===== config.mk =====
export PLATFORM = asap7
export DESIGN_NAME = ex_stage
export DESIGN_NICKNAME = d
export VERILOG_FILES = /design/src/rtl/ex_stage.sv
export SDC_FILE = /design/constraint.sdc
export NUM_CORES = 1
export LEC_CHECK = 0
export BUFFER_PORTS_ARGS = -buffer_cell BUFx2_ASAP7_75t_R
export CAP_MARGIN = 0
export CORE_ASPECT_RATIO = 0.75
export CORE_MARGIN = 2.5
export CORE_UTILIZATION = 45
export CORNER = BC
export DETAILED_ROUTE_END_ITERATION = 10
export PLACE_DENSITY = 0.69
export SYNTH_ARGS = -nofsm -noshare
export SYNTH_HDL_FRONTEND = slang
export SYNTH_SLANG_ARGS = --single-unit

===== constraint.sdc =====
# times in ps, capacitances in fF
create_clock -name clk -period 430 [get_ports clk]
set_input_delay 64.5 -clock clk [delete_from_list [all_inputs] [get_ports clk]]
set_output_delay 64.5 -clock clk [all_outputs]
set_load 10 [all_outputs]

===== src/rtl/ex_stage.sv =====
// ---------------------------------------------------------------------------
// ex_stage -- execute stage of a simple in-order pipeline.
//
// Holds the ID/EX pipeline register, resolves operand forwarding from the
// EX/MEM register and the writeback port, stalls on load-use hazards, drives
// operands to an external combinational ALU, resolves taken branches into a
// fetch redirect, and holds the EX/MEM register towards the memory stage.
//
// Ports
//   clk, rst_n                 clock, asynchronous active-low reset
//   id_valid / id_ready        decode -> execute handshake
//   id_pc, id_imm              instruction address and immediate
//   id_rs1_data, id_rs2_data   register-file read data captured at decode
//   id_rs1, id_rs2, id_rd      register indices
//   id_alu_op                  requested ALU operation
//   id_use_imm, id_is_branch,
//   id_is_load, id_reg_write   control flags
//   alu_op1, alu_op2,
//   alu_operation              operands / operation driven to the ALU
//   alu_result                 combinational ALU result for those operands
//   wb_valid, wb_rd, wb_data   writeback forwarding source
//   mem_valid / mem_ready      execute -> memory handshake
//   mem_result, mem_rs2_data,
//   mem_rd, mem_is_load,
//   mem_reg_write              EX/MEM register contents
//   redirect_valid,
//   redirect_pc                taken-branch redirect to fetch
// ---------------------------------------------------------------------------

package core_pkg;

   typedef enum logic [3:0] {
      ALU_ADD  = 4'd0,
      ALU_SUB  = 4'd1,
      ALU_AND  = 4'd2,
      ALU_OR   = 4'd3,
      ALU_XOR  = 4'd4,
      ALU_SLL  = 4'd5,
      ALU_SRL  = 4'd6,
      ALU_SRA  = 4'd7,
      ALU_SLT  = 4'd8,
      ALU_SLTU = 4'd9,
      ALU_BEQ  = 4'd10,
      ALU_BNE  = 4'd11,
      ALU_BLT  = 4'd12,
      ALU_BGE  = 4'd13,
      ALU_BGEU = 4'd14,
      ALU_BLTU = 4'd15
   } alu_op_t;

   // Branch compares occupy the top of the encoding, BEQ upwards.
   function automatic logic is_branch_op(input alu_op_t op);
      return (op >= ALU_BEQ);
   endfunction

endpackage

module ex_stage
   import core_pkg::*;
#(
   parameter int Data_Width = 32
) (
   input  logic                  clk,
   input  logic                  rst_n,

   input  logic                  id_valid,
   output logic                  id_ready,
   input  logic [Data_Width-1:0] id_pc,
   input  logic [Data_Width-1:0] id_imm,
   input  logic [Data_Width-1:0] id_rs1_data,
   input  logic [Data_Width-1:0] id_rs2_data,
   input  logic [4:0]            id_rs1,
   input  logic [4:0]            id_rs2,
   input  logic [4:0]            id_rd,
   input  alu_op_t               id_alu_op,
   input  logic                  id_use_imm,
   input  logic                  id_is_branch,
   input  logic                  id_is_load,
   input  logic                  id_reg_write,

   output logic [Data_Width-1:0] alu_op1,
   output logic [Data_Width-1:0] alu_op2,
   output alu_op_t               alu_operation,
   input  logic [Data_Width-1:0] alu_result,

   input  logic                  wb_valid,
   input  logic [4:0]            wb_rd,
   input  logic [Data_Width-1:0] wb_data,

   output logic                  mem_valid,
   input  logic                  mem_ready,
   output logic [Data_Width-1:0] mem_result,
   output logic [Data_Width-1:0] mem_rs2_data,
   output logic [4:0]            mem_rd,
   output logic                  mem_is_load,
   output logic                  mem_reg_write,

   output logic                  redirect_valid,
   output logic [Data_Width-1:0] redirect_pc
);

   // ------------------------------------------------------------------
   // ID/EX register
   // ------------------------------------------------------------------
   logic                  ex_valid_q,     ex_valid_d;
   logic [Data_Width-1:0] pc_q,           pc_d;
   logic [Data_Width-1:0] imm_q,          imm_d;
   logic [Data_Width-1:0] rs1_data_q,     rs1_data_d;
   logic [Data_Width-1:0] rs2_data_q,     rs2_data_d;
   logic [4:0]            rs1_q,          rs1_d;
   logic [4:0]            rs2_q,          rs2_d;
   logic [4:0]            rd_q,           rd_d;
   alu_op_t               alu_op_q,       alu_op_d;
   logic                  use_imm_q,      use_imm_d;
   logic                  is_branch_q,    is_branch_d;
   logic                  is_load_q,      is_load_d;
   logic                  reg_write_q,    reg_write_d;

   // ------------------------------------------------------------------
   // EX/MEM register
   // ------------------------------------------------------------------
   logic                  mem_valid_q,     mem_valid_d;
   logic [Data_Width-1:0] mem_result_q,    mem_result_d;
   logic [Data_Width-1:0] mem_rs2_data_q,  mem_rs2_data_d;
   logic [4:0]            mem_rd_q,        mem_rd_d;
   logic                  mem_is_load_q,   mem_is_load_d;
   logic                  mem_reg_write_q, mem_reg_write_d;

   // ------------------------------------------------------------------
   // Execute-cycle combinational signals
   // ------------------------------------------------------------------
   logic [Data_Width-1:0] fwd_rs1;
   logic [Data_Width-1:0] fwd_rs2;
   logic                  mem_fwd_ok;
   logic                  mem_load_pending;
   logic                  hold;
   logic                  ex_fire;
   logic                  ex_branch;
   logic                  take_branch;
   logic [Data_Width-1:0] branch_target;

   // A branch is recognised either by its decode flag or by its opcode, so
   // operand mapping, redirect and write suppression always agree.
   assign ex_branch = is_branch_q | is_branch_op(alu_op_q);

   // A load result is not available until it reaches writeback, so an
   // EX/MEM load is never a forwarding source; it stalls instead.
   assign mem_fwd_ok       = mem_valid_q & mem_reg_write_q & ~mem_is_load_q;
   assign mem_load_pending = mem_valid_q & mem_is_load_q & (mem_rd_q != 5'd0);

   assign hold = ex_valid_q & mem_load_pending &
                 ((mem_rd_q == rs1_q) | (mem_rd_q == rs2_q));

   assign ex_fire  = ex_valid_q & ~hold & (~mem_valid_q | mem_ready);
   assign id_ready = ~ex_valid_q | ex_fire;

   // Forwarding priority: EX/MEM, then WB, then the captured value.
   // x0 is hard-wired and always uses the captured value.
   always_comb begin
      // NOTE: every combinationally assigned variable gets a default first,
      // so no path leaves it unassigned and no latch is inferred.
      fwd_rs1 = rs1_data_q;
      fwd_rs2 = rs2_data_q;
      if (rs1_q != 5'd0) begin
         if (mem_fwd_ok && (mem_rd_q == rs1_q)) begin
            fwd_rs1 = mem_result_q;
         end else if (wb_valid && (wb_rd == rs1_q)) begin
            fwd_rs1 = wb_data;
         end
      end
      if (rs2_q != 5'd0) begin
         if (mem_fwd_ok && (mem_rd_q == rs2_q)) begin
            fwd_rs2 = mem_result_q;
         end else if (wb_valid && (wb_rd == rs2_q)) begin
            fwd_rs2 = wb_data;
         end
      end
   end

   // Operand mapping. The ALU computes SUB as op2 - op1, hence the swap.
   // Shifts follow the regular mapping; the ALU takes op2[4:0] as amount.
   always_comb begin
      alu_operation = ALU_ADD;
      alu_op1       = '0;
      alu_op2       = '0;
      if (ex_valid_q) begin
         alu_operation = alu_op_q;
         if (ex_branch) begin
            alu_op1 = fwd_rs1;
            alu_op2 = fwd_rs2;
         end else if (alu_op_q == ALU_SUB) begin
            alu_op1 = fwd_rs2;
            alu_op2 = fwd_rs1;
         end else begin
            alu_op1 = fwd_rs1;
            alu_op2 = use_imm_q ? imm_q : fwd_rs2;
         end
      end
   end

   // Target adder is local so the ALU is free for the compare; it wraps.
   assign branch_target  = pc_q + imm_q;
   assign take_branch    = ex_fire & ex_branch & alu_result[0];
   assign redirect_valid = take_branch;
   assign redirect_pc    = take_branch ? branch_target : '0;

   // ------------------------------------------------------------------
   // ID/EX next state
   // ------------------------------------------------------------------
   always_comb begin
      ex_valid_d  = ex_valid_q;
      pc_d        = pc_q;
      imm_d       = imm_q;
      rs1_data_d  = rs1_data_q;
      rs2_data_d  = rs2_data_q;
      rs1_d       = rs1_q;
      rs2_d       = rs2_q;
      rd_d        = rd_q;
      alu_op_d    = alu_op_q;
      use_imm_d   = use_imm_q;
      is_branch_d = is_branch_q;
      is_load_d   = is_load_q;
      reg_write_d = reg_write_q;

      if (take_branch) begin
         // The instruction being offered is on the wrong path: the
         // handshake completes (id_ready is high) but it is squashed.
         ex_valid_d = 1'b0;
      end else if (id_valid && id_ready) begin
         ex_valid_d  = 1'b1;
         pc_d        = id_pc;
         imm_d       = id_imm;
         rs1_data_d  = id_rs1_data;
         rs2_data_d  = id_rs2_data;
         rs1_d       = id_rs1;
         rs2_d       = id_rs2;
         rd_d        = id_rd;
         alu_op_d    = id_alu_op;
         use_imm_d   = id_use_imm;
         is_branch_d = id_is_branch;
         is_load_d   = id_is_load;
         reg_write_d = id_reg_write;
      end else if (ex_fire) begin
         ex_valid_d = 1'b0;
      end
   end

   // ------------------------------------------------------------------
   // EX/MEM next state. Payload only changes on ex_fire, and ex_fire
   // requires the slot to be empty or draining, so a stalled entry is
   // never disturbed.
   // ------------------------------------------------------------------
   always_comb begin
      mem_valid_d     = mem_valid_q;
      mem_result_d    = mem_result_q;
      mem_rs2_data_d  = mem_rs2_data_q;
      mem_rd_d        = mem_rd_q;
      mem_is_load_d   = mem_is_load_q;
      mem_reg_write_d = mem_reg_write_q;

      if (ex_fire) begin
         mem_valid_d     = 1'b1;
         mem_result_d    = alu_result;
         mem_rs2_data_d  = fwd_rs2;
         mem_rd_d        = rd_q;
         mem_is_load_d   = is_load_q;
         mem_reg_write_d = reg_write_q & ~ex_branch;
      end else if (mem_ready) begin
         mem_valid_d = 1'b0;
      end
   end

   // ------------------------------------------------------------------
   // State registers
   // ------------------------------------------------------------------
   always_ff @(posedge clk or negedge rst_n) begin
      if (!rst_n) begin
         // NOTE: payload registers are cleared along with the valid bits so
         // the outputs read a defined 0 throughout reset, not stale data.
         ex_valid_q      <= 1'b0;
         pc_q            <= '0;
         imm_q           <= '0;
         rs1_data_q      <= '0;
         rs2_data_q      <= '0;
         rs1_q           <= '0;
         rs2_q           <= '0;
         rd_q            <= '0;
         alu_op_q        <= ALU_ADD;
         use_imm_q       <= 1'b0;
         is_branch_q     <= 1'b0;
         is_load_q       <= 1'b0;
         reg_write_q     <= 1'b0;
         mem_valid_q     <= 1'b0;
         mem_result_q    <= '0;
         mem_rs2_data_q  <= '0;
         mem_rd_q        <= '0;
         mem_is_load_q   <= 1'b0;
         mem_reg_write_q <= 1'b0;
      end else begin
         // NOTE: non-blocking assignments so every register samples the
         // pre-edge values, independent of statement order.
         ex_valid_q      <= ex_valid_d;
         pc_q            <= pc_d;
         imm_q           <= imm_d;
         rs1_data_q      <= rs1_data_d;
         rs2_data_q      <= rs2_data_d;
         rs1_q           <= rs1_d;
         rs2_q           <= rs2_d;
         rd_q            <= rd_d;
         alu_op_q        <= alu_op_d;
         use_imm_q       <= use_imm_d;
         is_branch_q     <= is_branch_d;
         is_load_q       <= is_load_d;
         reg_write_q     <= reg_write_d;
         mem_valid_q     <= mem_valid_d;
         mem_result_q    <= mem_result_d;
         mem_rs2_data_q  <= mem_rs2_data_d;
         mem_rd_q        <= mem_rd_d;
         mem_is_load_q   <= mem_is_load_d;
         mem_reg_write_q <= mem_reg_write_d;
      end
   end

   assign mem_valid     = mem_valid_q;
   assign mem_result    = mem_result_q;
   assign mem_rs2_data  = mem_rs2_data_q;
   assign mem_rd        = mem_rd_q;
   assign mem_is_load   = mem_is_load_q;
   assign mem_reg_write = mem_reg_write_q;

endmodule


==> results of run 1 <==
## registers in the layout, indices dropped and copies added (netlist names), 5 cells and up
signal,flops
imm_q,32
mem_rd,5
mem_result,32
mem_rs2_data,32
pc_q,32
rd_q,5
rs1_data_q,32
rs1_q,5
rs2_data_q,32
rs2_q,5
## layer usage
metal	GRT usage (%)	share of wire, %	up-vias
M7	0	0	-
M6	0	0	0
M5	4.69	7.8	4
M4	6.41	17	306
M3	20.3	43	1614
M2	24.5	33	9667
M1	-	-	6109
## synth_stat cells
cell type,instances
AOI22x1,32
FAx1,1
OR2x2,22
BUFx2,95
BUFx3,2
NOR2x1,164
INVx1,88
AO221x1,36
AO22x1,1
NAND3x2,1
OAI21x1,16
OA211x2,5
AOI211x1,33
AO31x2,1
OR3x1,8
OA221x2,1
AO211x2,4
OR5x1,2
OR4x1,4
NAND3x1,2
NAND2x1,96
AND5x1,3
AO21x1,194
AND3x1,9
XNOR2x2,26
TIEHIx1,1
AND2x2,114
XOR2x2,56
OA222x2,1
DFFASRHQNx1,224
MAJx2,29
OA21x2,88
BUFx6f,14
AO32x1,1
AND4x1,10
OA22x2,65
NOR3x1,1
AOI21x1,39
## cells in the final DEF (no fill, tap or decap), types with 2 or more instances in the layout
cell type	Yosys	routed
AND2x2	114	113
AOI211x1	33	33
NAND2x1	96	96
AND3x1	9	8
OR5x1	2	2
BUFx4f	0	4
OR3x1	8	8
NOR2x1	164	164
AND4x1	10	10
MAJx2	29	29
OR4x1	4	4
OA22x2	65	65
BUFx16f	0	12
AO211x2	4	4
BUFx12	0	5
OR2x2	22	22
XNOR2x2	26	26
TIEHIx1	1	224
AOI21x1	39	39
DFFASRHQNx1	224	224
BUFx2	95	367
OA211x2	5	5
NAND3x1	2	2
OAI21x1	16	16
AO21x1	194	193
INVx1	88	87
XOR2x2	56	56
AO221x1	36	35
BUFx8	0	5
AOI22x1	32	32
BUFx3	2	95
AND5x1	3	3
OA21x2	88	88
BUFx6f	14	22
## per-stage QoR
| stage | total power, mW | hold WS (ps) |
|---|---|---|
| finish | 7.91 | 10.2 |
| global route | 8.13 | 7.28 |
| CTS | 7.74 | 8.66 |
| detailed placement | 7.00 | 43.3 |
| global placement | 6.99 | 42.6 |
| floorplan | 6.14 | 38.6 |
## critical path, stage by stage, from the launching register on
cell and delay, ps:
DFFASRHQNx1 54, XOR2x2 26, OR5x1 34, OR2x2 22, AND2x4 25, BUFx3 26, NAND2x1 12, OA21x2 18
OA22x2 19, AOI211x1 14, BUFx2 32
## timing repair
action,4_1_cts,5_1_grt
endpoints found under the setup margin,62,62
setup buffers,25,30
gates resized for setup,4,62
hold buffers,0,0
pin swaps,1,13
## path summary, 6_finish.rpt
| path | end | slack [ps] | depth (start not counted) |
|---|---|---|---|
| hold / removal | imm_q[13] | 10 | 2 |
| max in group asynchronous | rs1_data_q[25] | 272 | 2 |
| hold reg to reg | mem_reg_write | 45 | 1 |
| setup reg to reg | rs1_q[0] | 47 | 11 |
| min in group asynchronous | imm_q[5] | 19 | 1 |
| setup / recovery | alu_op1[12] | 8 | 10 |
## logic make-up after synthesis
family,Yosys count
compound gates,517
xor+xnor,82
fa+ha+maj,30
buf+inv,199
flops,224
other cells,1
simple gates,436
## layout make-up
type / instances / area share, %
clock buffer: 23 / 2.19
inverter: 88 / 1.46
multi-input combinational: 1065 / 43.9
sequential: 224 / 32.0
tap: 173 / 1.90
tie: 224 / 3.70
timing repair buffer: 489 / 14.9
## report_power, final
part | switching, mW | leakage [nW] | internal, mW | total, mW
sequential | 0.400 | 26.0 | 1.37 | 1.77
combinational | 3.20 | 111 | 2.27 | 5.47
clock | 0.291 | 5.68 | 0.374 | 0.665
==> results.ini, run 1 <==
[cells_and_area]
final_util_pct=56.7
nets=2332
drive_above_1_share_pct=44.0
fillCellCount=2447
design_area_um2=265
syn2layout_area_growth_pct=23.9
multiInputGateArea_um2=116
antennaDiodeCount=0
ff_latch_area_um2=84.9
fin_cells=2286

[job]
cap_viol_max_count=0

[logic_synthesis]
synth_cells=1489
synth_compound_area_share_pct=28.0
seq_area_frac_synth_pct=39.7
yosys.area.top_type=DFFASRHQNx1
postSynthAreaPerCell_um2=0.144
netlist_top_cells_area=DFFASRHQNx1 (40%), AO21x1 (7.9%), NOR2x1 (6.7%), AND2x2 (4.7%), OA22x2 (4.4%)
synth-seq-cells=224
synth_xor_xnor_area_share_pct=6.15
synth_comb_area_leader=compound AO/OA/AOI/OAI gates
yosysTopAreaCellShare_pct=39.7
synth_cell_types=38
synthAdderAreaFrac_pct=1.87
yosys.area_share.simple_pct=18.2
ys_warn_count=1
synth_area_um2=214

[timing]
period_needed_ps=422
tightestPinTransition_ps=271
fin_worst_skew_ps=6.81
fin_ws_ps=8.04
drv_slew=0
setup_tns_ps=0
timing.fmax_mhz=2370
slew_headroom_pct=15.4
hold_violations=0
setup_viol=0
finalCritPeriodShare_pct=98.1

[worst_setup_path]
end_kind=output pin
timing.rr.start=mem_rd[0]
cp-startpoint=mem_rd[0]
crit_arrival_ps=357
cp_max_fo=12
critPathKind=flop to output pin
required_ps=366
critPathLaunchType=flop

[routing]
post_drt_wl_per_cell_um=3.11
wl_m2_um=2330
drt_iter0_markers=441
wl_m3_um=3030
routed_wl_um=7120
wl_m4_um=1200
via_per_inst=7.74
firstDrtPassIters=4
ant_nets=0
drc_errors=0
vias=17700

[grt]
grt_max_degree=110
track_usage_pct=11.3
grt_pass1_wl_um=9960
grt.overflow.total=0
grt_pass1_vias=15229

[place]
pre_cts_ws_ps=39.1
dpl_cell_area_um2=253
gp_congestion=0.599
dp_cells=2208
hpwl_um=5410
io_buffers=398

[clock_tree]
clkTransAtPathRegs_ps=17
cts.sinks=224
cts_made_buffers=14
clk_latency_ps=65
cts-root-buf=BUFx8
cts_tree=done
clockBufferDepth=3
cts_max_level=1

[die]
dieArea_um2=721
core.rowCount=69
coreArea_um2=468
pin_count=399
die_y_um=23.9
die_w_um=30.2
start_util_pct=45.7

[worst_hold_path]
hp-class=primary input to flop
hold_start=id_imm[13]

[power_and_ir_drop]
power_leakage_nw=142
peakVddDrop_mv=11.0
powerDensity_mw_per_mm2=29800

[status]
status=complete, no violations

Power figures use the tool's default switching activity.
==> inputs of run 2 (changes only) <==
==> constraint.sdc (replaced) <==
# times in ps, capacitances in fF
create_clock -name clk -period 430 [get_ports clk]
set_input_delay 43 -clock clk [delete_from_list [all_inputs] [get_ports clk]]
set_output_delay 43 -clock clk [all_outputs]
set_load 10 [all_outputs]
==> results.ini, run 2 (synthesis results as in run 1) <==
[place]
pre_cts_ws_ps=53.4  ; +14.3 ps
gp_congestion=0.597  ; -0.38%
hpwl_um=5420  ; +0.21%
io_buffers=398  ; unchanged

[timing]
slew_headroom_pct=23.6  ; +8.2 points
setup_tns_ps=0  ; unchanged
setup_viol=0  ; unchanged
drv_slew=0  ; unchanged
period_needed_ps=424  ; +2.45 ps
timing.fmax_mhz=2360  ; -0.58%
whs_ps=2.76  ; -7.40 ps
fin_ws_ps=5.59  ; -2.45 ps
hold_violations=0  ; unchanged
finalCritPeriodShare_pct=98.7  ; +0.57 points
fin_worst_skew_ps=7.91  ; +1.10 ps
rsz0062_at_grt=no
tightestPinTransition_ps=245  ; -26.3 ps

[worst_setup_path]
critPathLaunchType=flop
rr_endpoint=rs2_data_q[7]
cp_max_fo=32  ; +20
crit_arrival_ps=381  ; +24 ps
crit_slowest_cell=DFFASRHQNx1
critPathKind=flop to output pin
r2r_cells=9  ; -2
timing.rr.start=mem_rd[2]
path_buf_inv=2  ; unchanged
required_ps=387  ; +22 ps
reg2reg_slack_ps=55  ; +7 ps
path_cells=XOR2x2 > OR5x1 > NOR2x1 > BUFx6f > AOI22x1 > OA22x2 > AO221x1 > AOI21x1 > BUFx2
slowest_delay_ps=54  ; about the same
end_kind=output pin
cpLargestDelayFamily=compound AO/OA/AOI/OAI gates

[routing]
routed_wl_um=7160  ; +0.63%
vias=18367  ; +3.8%
firstDrtPassIters=5  ; +1
wl_m3_um=3170  ; +4.9%
post_drt_wl_per_cell_um=2.92  ; -6.3%
wl_m2_um=2470  ; +6.0%
ant_nets=0  ; unchanged
drt_iter0_markers=429  ; -2.7%
wl_m4_um=1060  ; -12%
via_per_inst=7.48  ; -3.3%
drc_errors=0  ; unchanged

[cells_and_area]
drive_above_1_share_pct=48.0  ; +4.0 points
layout_commonest_cell=BUFx2
fillCellCount=2496  ; +2.0%
syn2layout_area_growth_pct=28.5
layout_common_cells=BUFx2 (604), DFFASRHQNx1 (224), TIEHIx1 (224)
antennaDiodeCount=0  ; unchanged
nets=2499  ; +7.2%

[clock_tree]
clkTransAtPathRegs_ps=17  ; about the same
cts_made_buffers=14  ; unchanged
cts_tree=done
cts.sinks=224  ; unchanged
cts_max_level=1  ; unchanged
clockBufferDepth=3  ; unchanged
clk_latency_ps=65  ; about the same
cts-root-buf=BUFx8

[power_and_ir_drop]
p_int_mw=3.87  ; -3.6%
power_frac_seq_pct=23.5  ; +1.1 points
combPwrFrac_pct=68.2  ; -1.0 points
switching_power_mw=3.87  ; -0.46%
p_sw_share_pct=50.0  ; +0.81 points
clock_power_share_pct=8.4  ; about the same
powerDensity_mw_per_mm2=28200  ; -5.6%
power_leakage_nw=145  ; +2.4%
p_total_mw=7.74  ; -2.1%
peakVddDrop_mv=8.59  ; -22%

[die]
pin_count=399  ; unchanged
core.rowCount=69  ; unchanged
start_util_pct=45.7  ; unchanged
coreArea_um2=468  ; unchanged
dieArea_um2=721  ; unchanged
die_y_um=23.9  ; unchanged
die_w_um=30.2  ; unchanged

[worst_hold_path]
holdPathStages=3  ; +1
hp-class=primary input to flop
min_to=pc_q[15]
hold_start=id_pc[15]

[grt]
grt_pass1_vias=15982  ; +4.9%
grt.overflow.total=0  ; unchanged
grt_max_degree=110  ; unchanged
track_usage_pct=11.4  ; +0.072 points
grt_pass1_wl_um=10100  ; +1.5%

[job]
cap_viol_max_count=0  ; unchanged

[status]
status=complete, no violations

[run 2: how the worst max path moves through the flow]
stage / start / endpoint / slack (ps) / depth (start not counted)
finish: mem_rd[2] / alu_op2[23] / 6 / 9
global route: mem_rd[1] / alu_op1[25] / 0.1 / 9
CTS: imm_q[1] / redirect_pc[30] / 6 / 12
detailed placement: mem_rd[1] / redirect_pc[21] / 53 / 9
global placement: mem_rd[1] / redirect_pc[21] / 61 / 9
floorplan: mem_rd[1] / redirect_pc[19] / 95 / 9
[run 2: cell type report]
class | count | area, um2 | area share, %
Clock buffer | 23 | 5.58 | 2.03
Multi-Input combinational cell | 1065 | 116 | 42.2
Clock inverter | 1 | 0.0729 | 0.0265
Tie cell | 224 | 9.80 | 3.56
Tap cell | 173 | 5.04 | 1.83
Sequential cell | 224 | 84.9 | 30.9
Inverter | 88 | 3.88 | 1.41
Timing Repair Buffer | 656 | 49.6 | 18.0
[run 2: through the flow]
step / instance area, um2 / cells / util, %
after floorplan: 224 / 1712 / -
after global placement: 253 / 2213 / 54.1
after detailed placement: 253 / 2213 / 54.1
after CTS: 273 / 2423 / 58.3
after global routing: 275 / 2454 / 58.8
final: 275 / 2454 / 58.8
[run 2: tightest hold or removal path, delay by kind of cell]
| kind | cells | cell delay [ps] |
|---|---|---|
| AOI/OAI and AO/OA | 1 | 14 |
| buffers and inverters | 2 | 23 |
[run 2: metal layers]
layer  vias up  share of wire [%]  GRT usage, %
M1        6444                  -             -
M2       10079                 35          25.6
M3        1539                 44          21.6
M4         303                 15          5.03
M5           2                6.3          3.53
M6           0              0.028             0
M7           -                  0             0
[run 2: timing repair]
item / CTS / global route
endpoints found under the hold margin: 160 / 34
setup endpoints to repair: 27 / 40
resized for setup: 1 / 7
pin swaps: 0 / 1
setup buffers: 0 / 7
hold buffers: 186 / 24
[run 2: power by group through the flow]
| stage | Clock, mW | Combinational [mW] | Sequential (mW) |
|---|---|---|---|
| 2_1_floorplan | 0 | 4.43 | 1.71 |
| 3_3_place_gp | 0 | 5.17 | 1.83 |
| 3_5_place_dp | 0 | 5.19 | 1.84 |
| 4_1_cts | 0.651 | 5.24 | 1.82 |
| 5_1_grt | 0.672 | 5.44 | 1.84 |
| 6_report | 0.648 | 5.28 | 1.82 |
==> inputs of run 3 (changes only) <==
--- a/config.mk
+++ b/config.mk
@@ -8,10 +8,11 @@
 export BUFFER_PORTS_ARGS = -buffer_cell BUFx2_ASAP7_75t_R
 export CAP_MARGIN = 0
 export CORE_ASPECT_RATIO = 0.75
-export CORE_MARGIN = 2.5
+export CORE_MARGIN = 1
 export CORE_UTILIZATION = 45
 export CORNER = BC
 export DETAILED_ROUTE_END_ITERATION = 10
+export GPL_TIMING_DRIVEN = 1
 export PLACE_DENSITY = 0.69
 export SYNTH_ARGS = -nofsm -noshare
 export SYNTH_HDL_FRONTEND = slang
==> results.ini, run 3 (synthesis results as in run 1) <==
[status]
status=complete, no violations

[cells_and_area]
nets=2481  ; -0.72%
antennaDiodeCount=0  ; unchanged
layout_commonest_cell=BUFx2
layout_common_cells=BUFx2 (603), DFFASRHQNx1 (224), TIEHIx1 (224)
drive_above_1_share_pct=47.6  ; -0.41 points
fillCellCount=2406  ; -3.6%
syn2layout_area_growth_pct=28.1

[timing]
finalCritPeriodShare_pct=97.9  ; -0.79 points
setup_viol=0  ; unchanged
whs_ps=1.40  ; -1.36 ps
timing.fmax_mhz=2380  ; +0.80%
hold_violations=0  ; unchanged
setup_tns_ps=0  ; unchanged
drv_slew=0  ; unchanged
tightestPinTransition_ps=243  ; -1.84 ps
rsz0062_at_grt=no
fin_worst_skew_ps=8.60  ; +0.698 ps
period_needed_ps=421  ; -3.38 ps
slew_headroom_pct=24.2  ; +0.58 points

[routing]
vias=18301  ; -0.36%
ant_nets=0  ; unchanged
drt_iter0_markers=518  ; +21%
post_drt_wl_per_cell_um=2.71  ; -7.3%
routed_wl_um=6590  ; -8.0%
firstDrtPassIters=4  ; -1
via_per_inst=7.51  ; +0.38%
drc_errors=0  ; unchanged

[power_and_ir_drop]
p_total_mw=7.71  ; -0.46%
power_leakage_nw=145  ; -0.19%
powerDensity_mw_per_mm2=28100  ; -0.15%
peakVddDrop_mv=10.4  ; +21%

[worst_setup_path]
required_ps=387  ; about the same
crit_slowest_cell=DFFASRHQNx1
reg2reg_slack_ps=48  ; -6 ps
critPathKind=flop to output pin
crit_arrival_ps=378  ; -3 ps
end_kind=output pin
slowest_delay_ps=55  ; about the same
path_cells=XOR2x2 > OR5x1 > OR2x2 > AND2x2 > BUFx6f > NAND2x1 > OA21x2 > OA22x2 > AOI211x1 > BUFx2
critPathLaunchType=flop
cp_max_fo=14  ; -56%

[place]
hpwl_um=4730  ; -13%
io_buffers=398  ; unchanged
gp_congestion=0.614  ; +2.9%

[die]
start_util_pct=45.7  ; unchanged
pin_count=399  ; unchanged
core.rowCount=69  ; unchanged
dieArea_um2=568  ; -21%
die_w_um=27.2  ; -9.9%
coreArea_um2=468  ; unchanged
die_y_um=20.9  ; -13%

[grt]
grt_pass1_vias=16495  ; +3.2%
grt_max_degree=114  ; +3.6%
grt.overflow.total=0  ; unchanged
grt_pass1_wl_um=9530  ; -5.8%
track_usage_pct=13.5  ; +2.1 points

[clock_tree]
clkTransAtPathRegs_ps=19  ; +2 ps
cts-root-buf=BUFx8
clk_latency_ps=67  ; about the same
clockBufferDepth=3  ; unchanged
cts_max_level=1  ; unchanged
cts_tree=done
cts.sinks=224  ; unchanged
cts_made_buffers=14  ; unchanged

[worst_hold_path]
hp-class=primary input to flop

[job]
cap_viol_max_count=0  ; unchanged

[run 3: cell types whose count changed in the layout (fill, tap and decap cells not counted)]
cell	before	now
INVx4	0	3
BUFx12	2	1
INVx3	2	1
BUFx2	604	603
BUFx16f	12	13
INVx5	0	2
BUFx6f	16	9
BUFx24	0	3
BUFx4f	0	2
BUFx4	1	0
BUFx3	38	21
BUFx8	6	5
[run 3: repair_timing]
item	4_1_cts	5_1_grt
endpoints found under the setup margin	27	43
hold buffers	193	12
setup buffers	0	9
hold endpoints to repair	160	15
resized for setup	1	4
gates cloned	0	0
[run 3: worst paths after layout]
| check | from | endpoint | cells after the start |
|---|---|---|---|
| setup / recovery | mem_rd[1] | alu_op1[19] | 10 |
| min in group asynchronous | rst_n | pc_q[10] | 4 |
| setup reg to reg | mem_rd[1] | rs2_data_q[4] | 10 |
| hold reg to reg | mem_reg_write | mem_reg_write | 1 |
| hold / removal | id_pc[10] | pc_q[10] | 3 |
| max in group asynchronous | rst_n | rs1_data_q[13] | 4 |
[run 3: per-layer routing]
metal  vias to the layer above  wire, um  GRT usage [%]
M1                        6408         -              -
M2                       10008      2360           32.3
M3                        1561      2970           25.6
M4                         318       929           4.67
M5                           4       329           3.76
M6                           2         0              0
M7                           -         2              0
[run 3: layout make-up]
cell class,count,area (um2),area share (%)
inverter,88,3.89,1.42
sequential,224,84.9,31.0
multi-input combinational,1065,116,42.4
tap,173,5.04,1.84
clock buffer,19,5.03,1.83
tie,224,9.80,3.57
timing repair buffer,638,48.9,17.8
clock inverter,5,0.452,0.165
[run 3: critical path: cells and delay by family (launching register included)]
| family | cells | cell delay [ps] |
|---|---|---|
| simple gates | 4 | 102 |
| flops | 1 | 55 |
| buf+inv | 2 | 59 |
| xor+xnor | 1 | 26 |
| compound gates | 3 | 53 |
[run 3: power breakdown]
group	switching (mW)	internal, mW	total, mW	leakage, nW
registers	0.442	1.37	1.81	26.0
clock network	0.302	0.333	0.635	5.29
logic	3.12	2.14	5.26	114
[run 3: per-stage QoR]
step	instance area [um2]	utilization (%)	std cells	setup slack, ps
6_report	274	58.6	2436	8.97
3_3_place_gp	253	54.0	2197	49.8
5_1_grt	274	58.6	2436	2.04
4_1_cts	272	58.2	2414	2.52
2_1_floorplan	224	-	1712	94.7
3_5_place_dp	253	54.0	2197	43.0
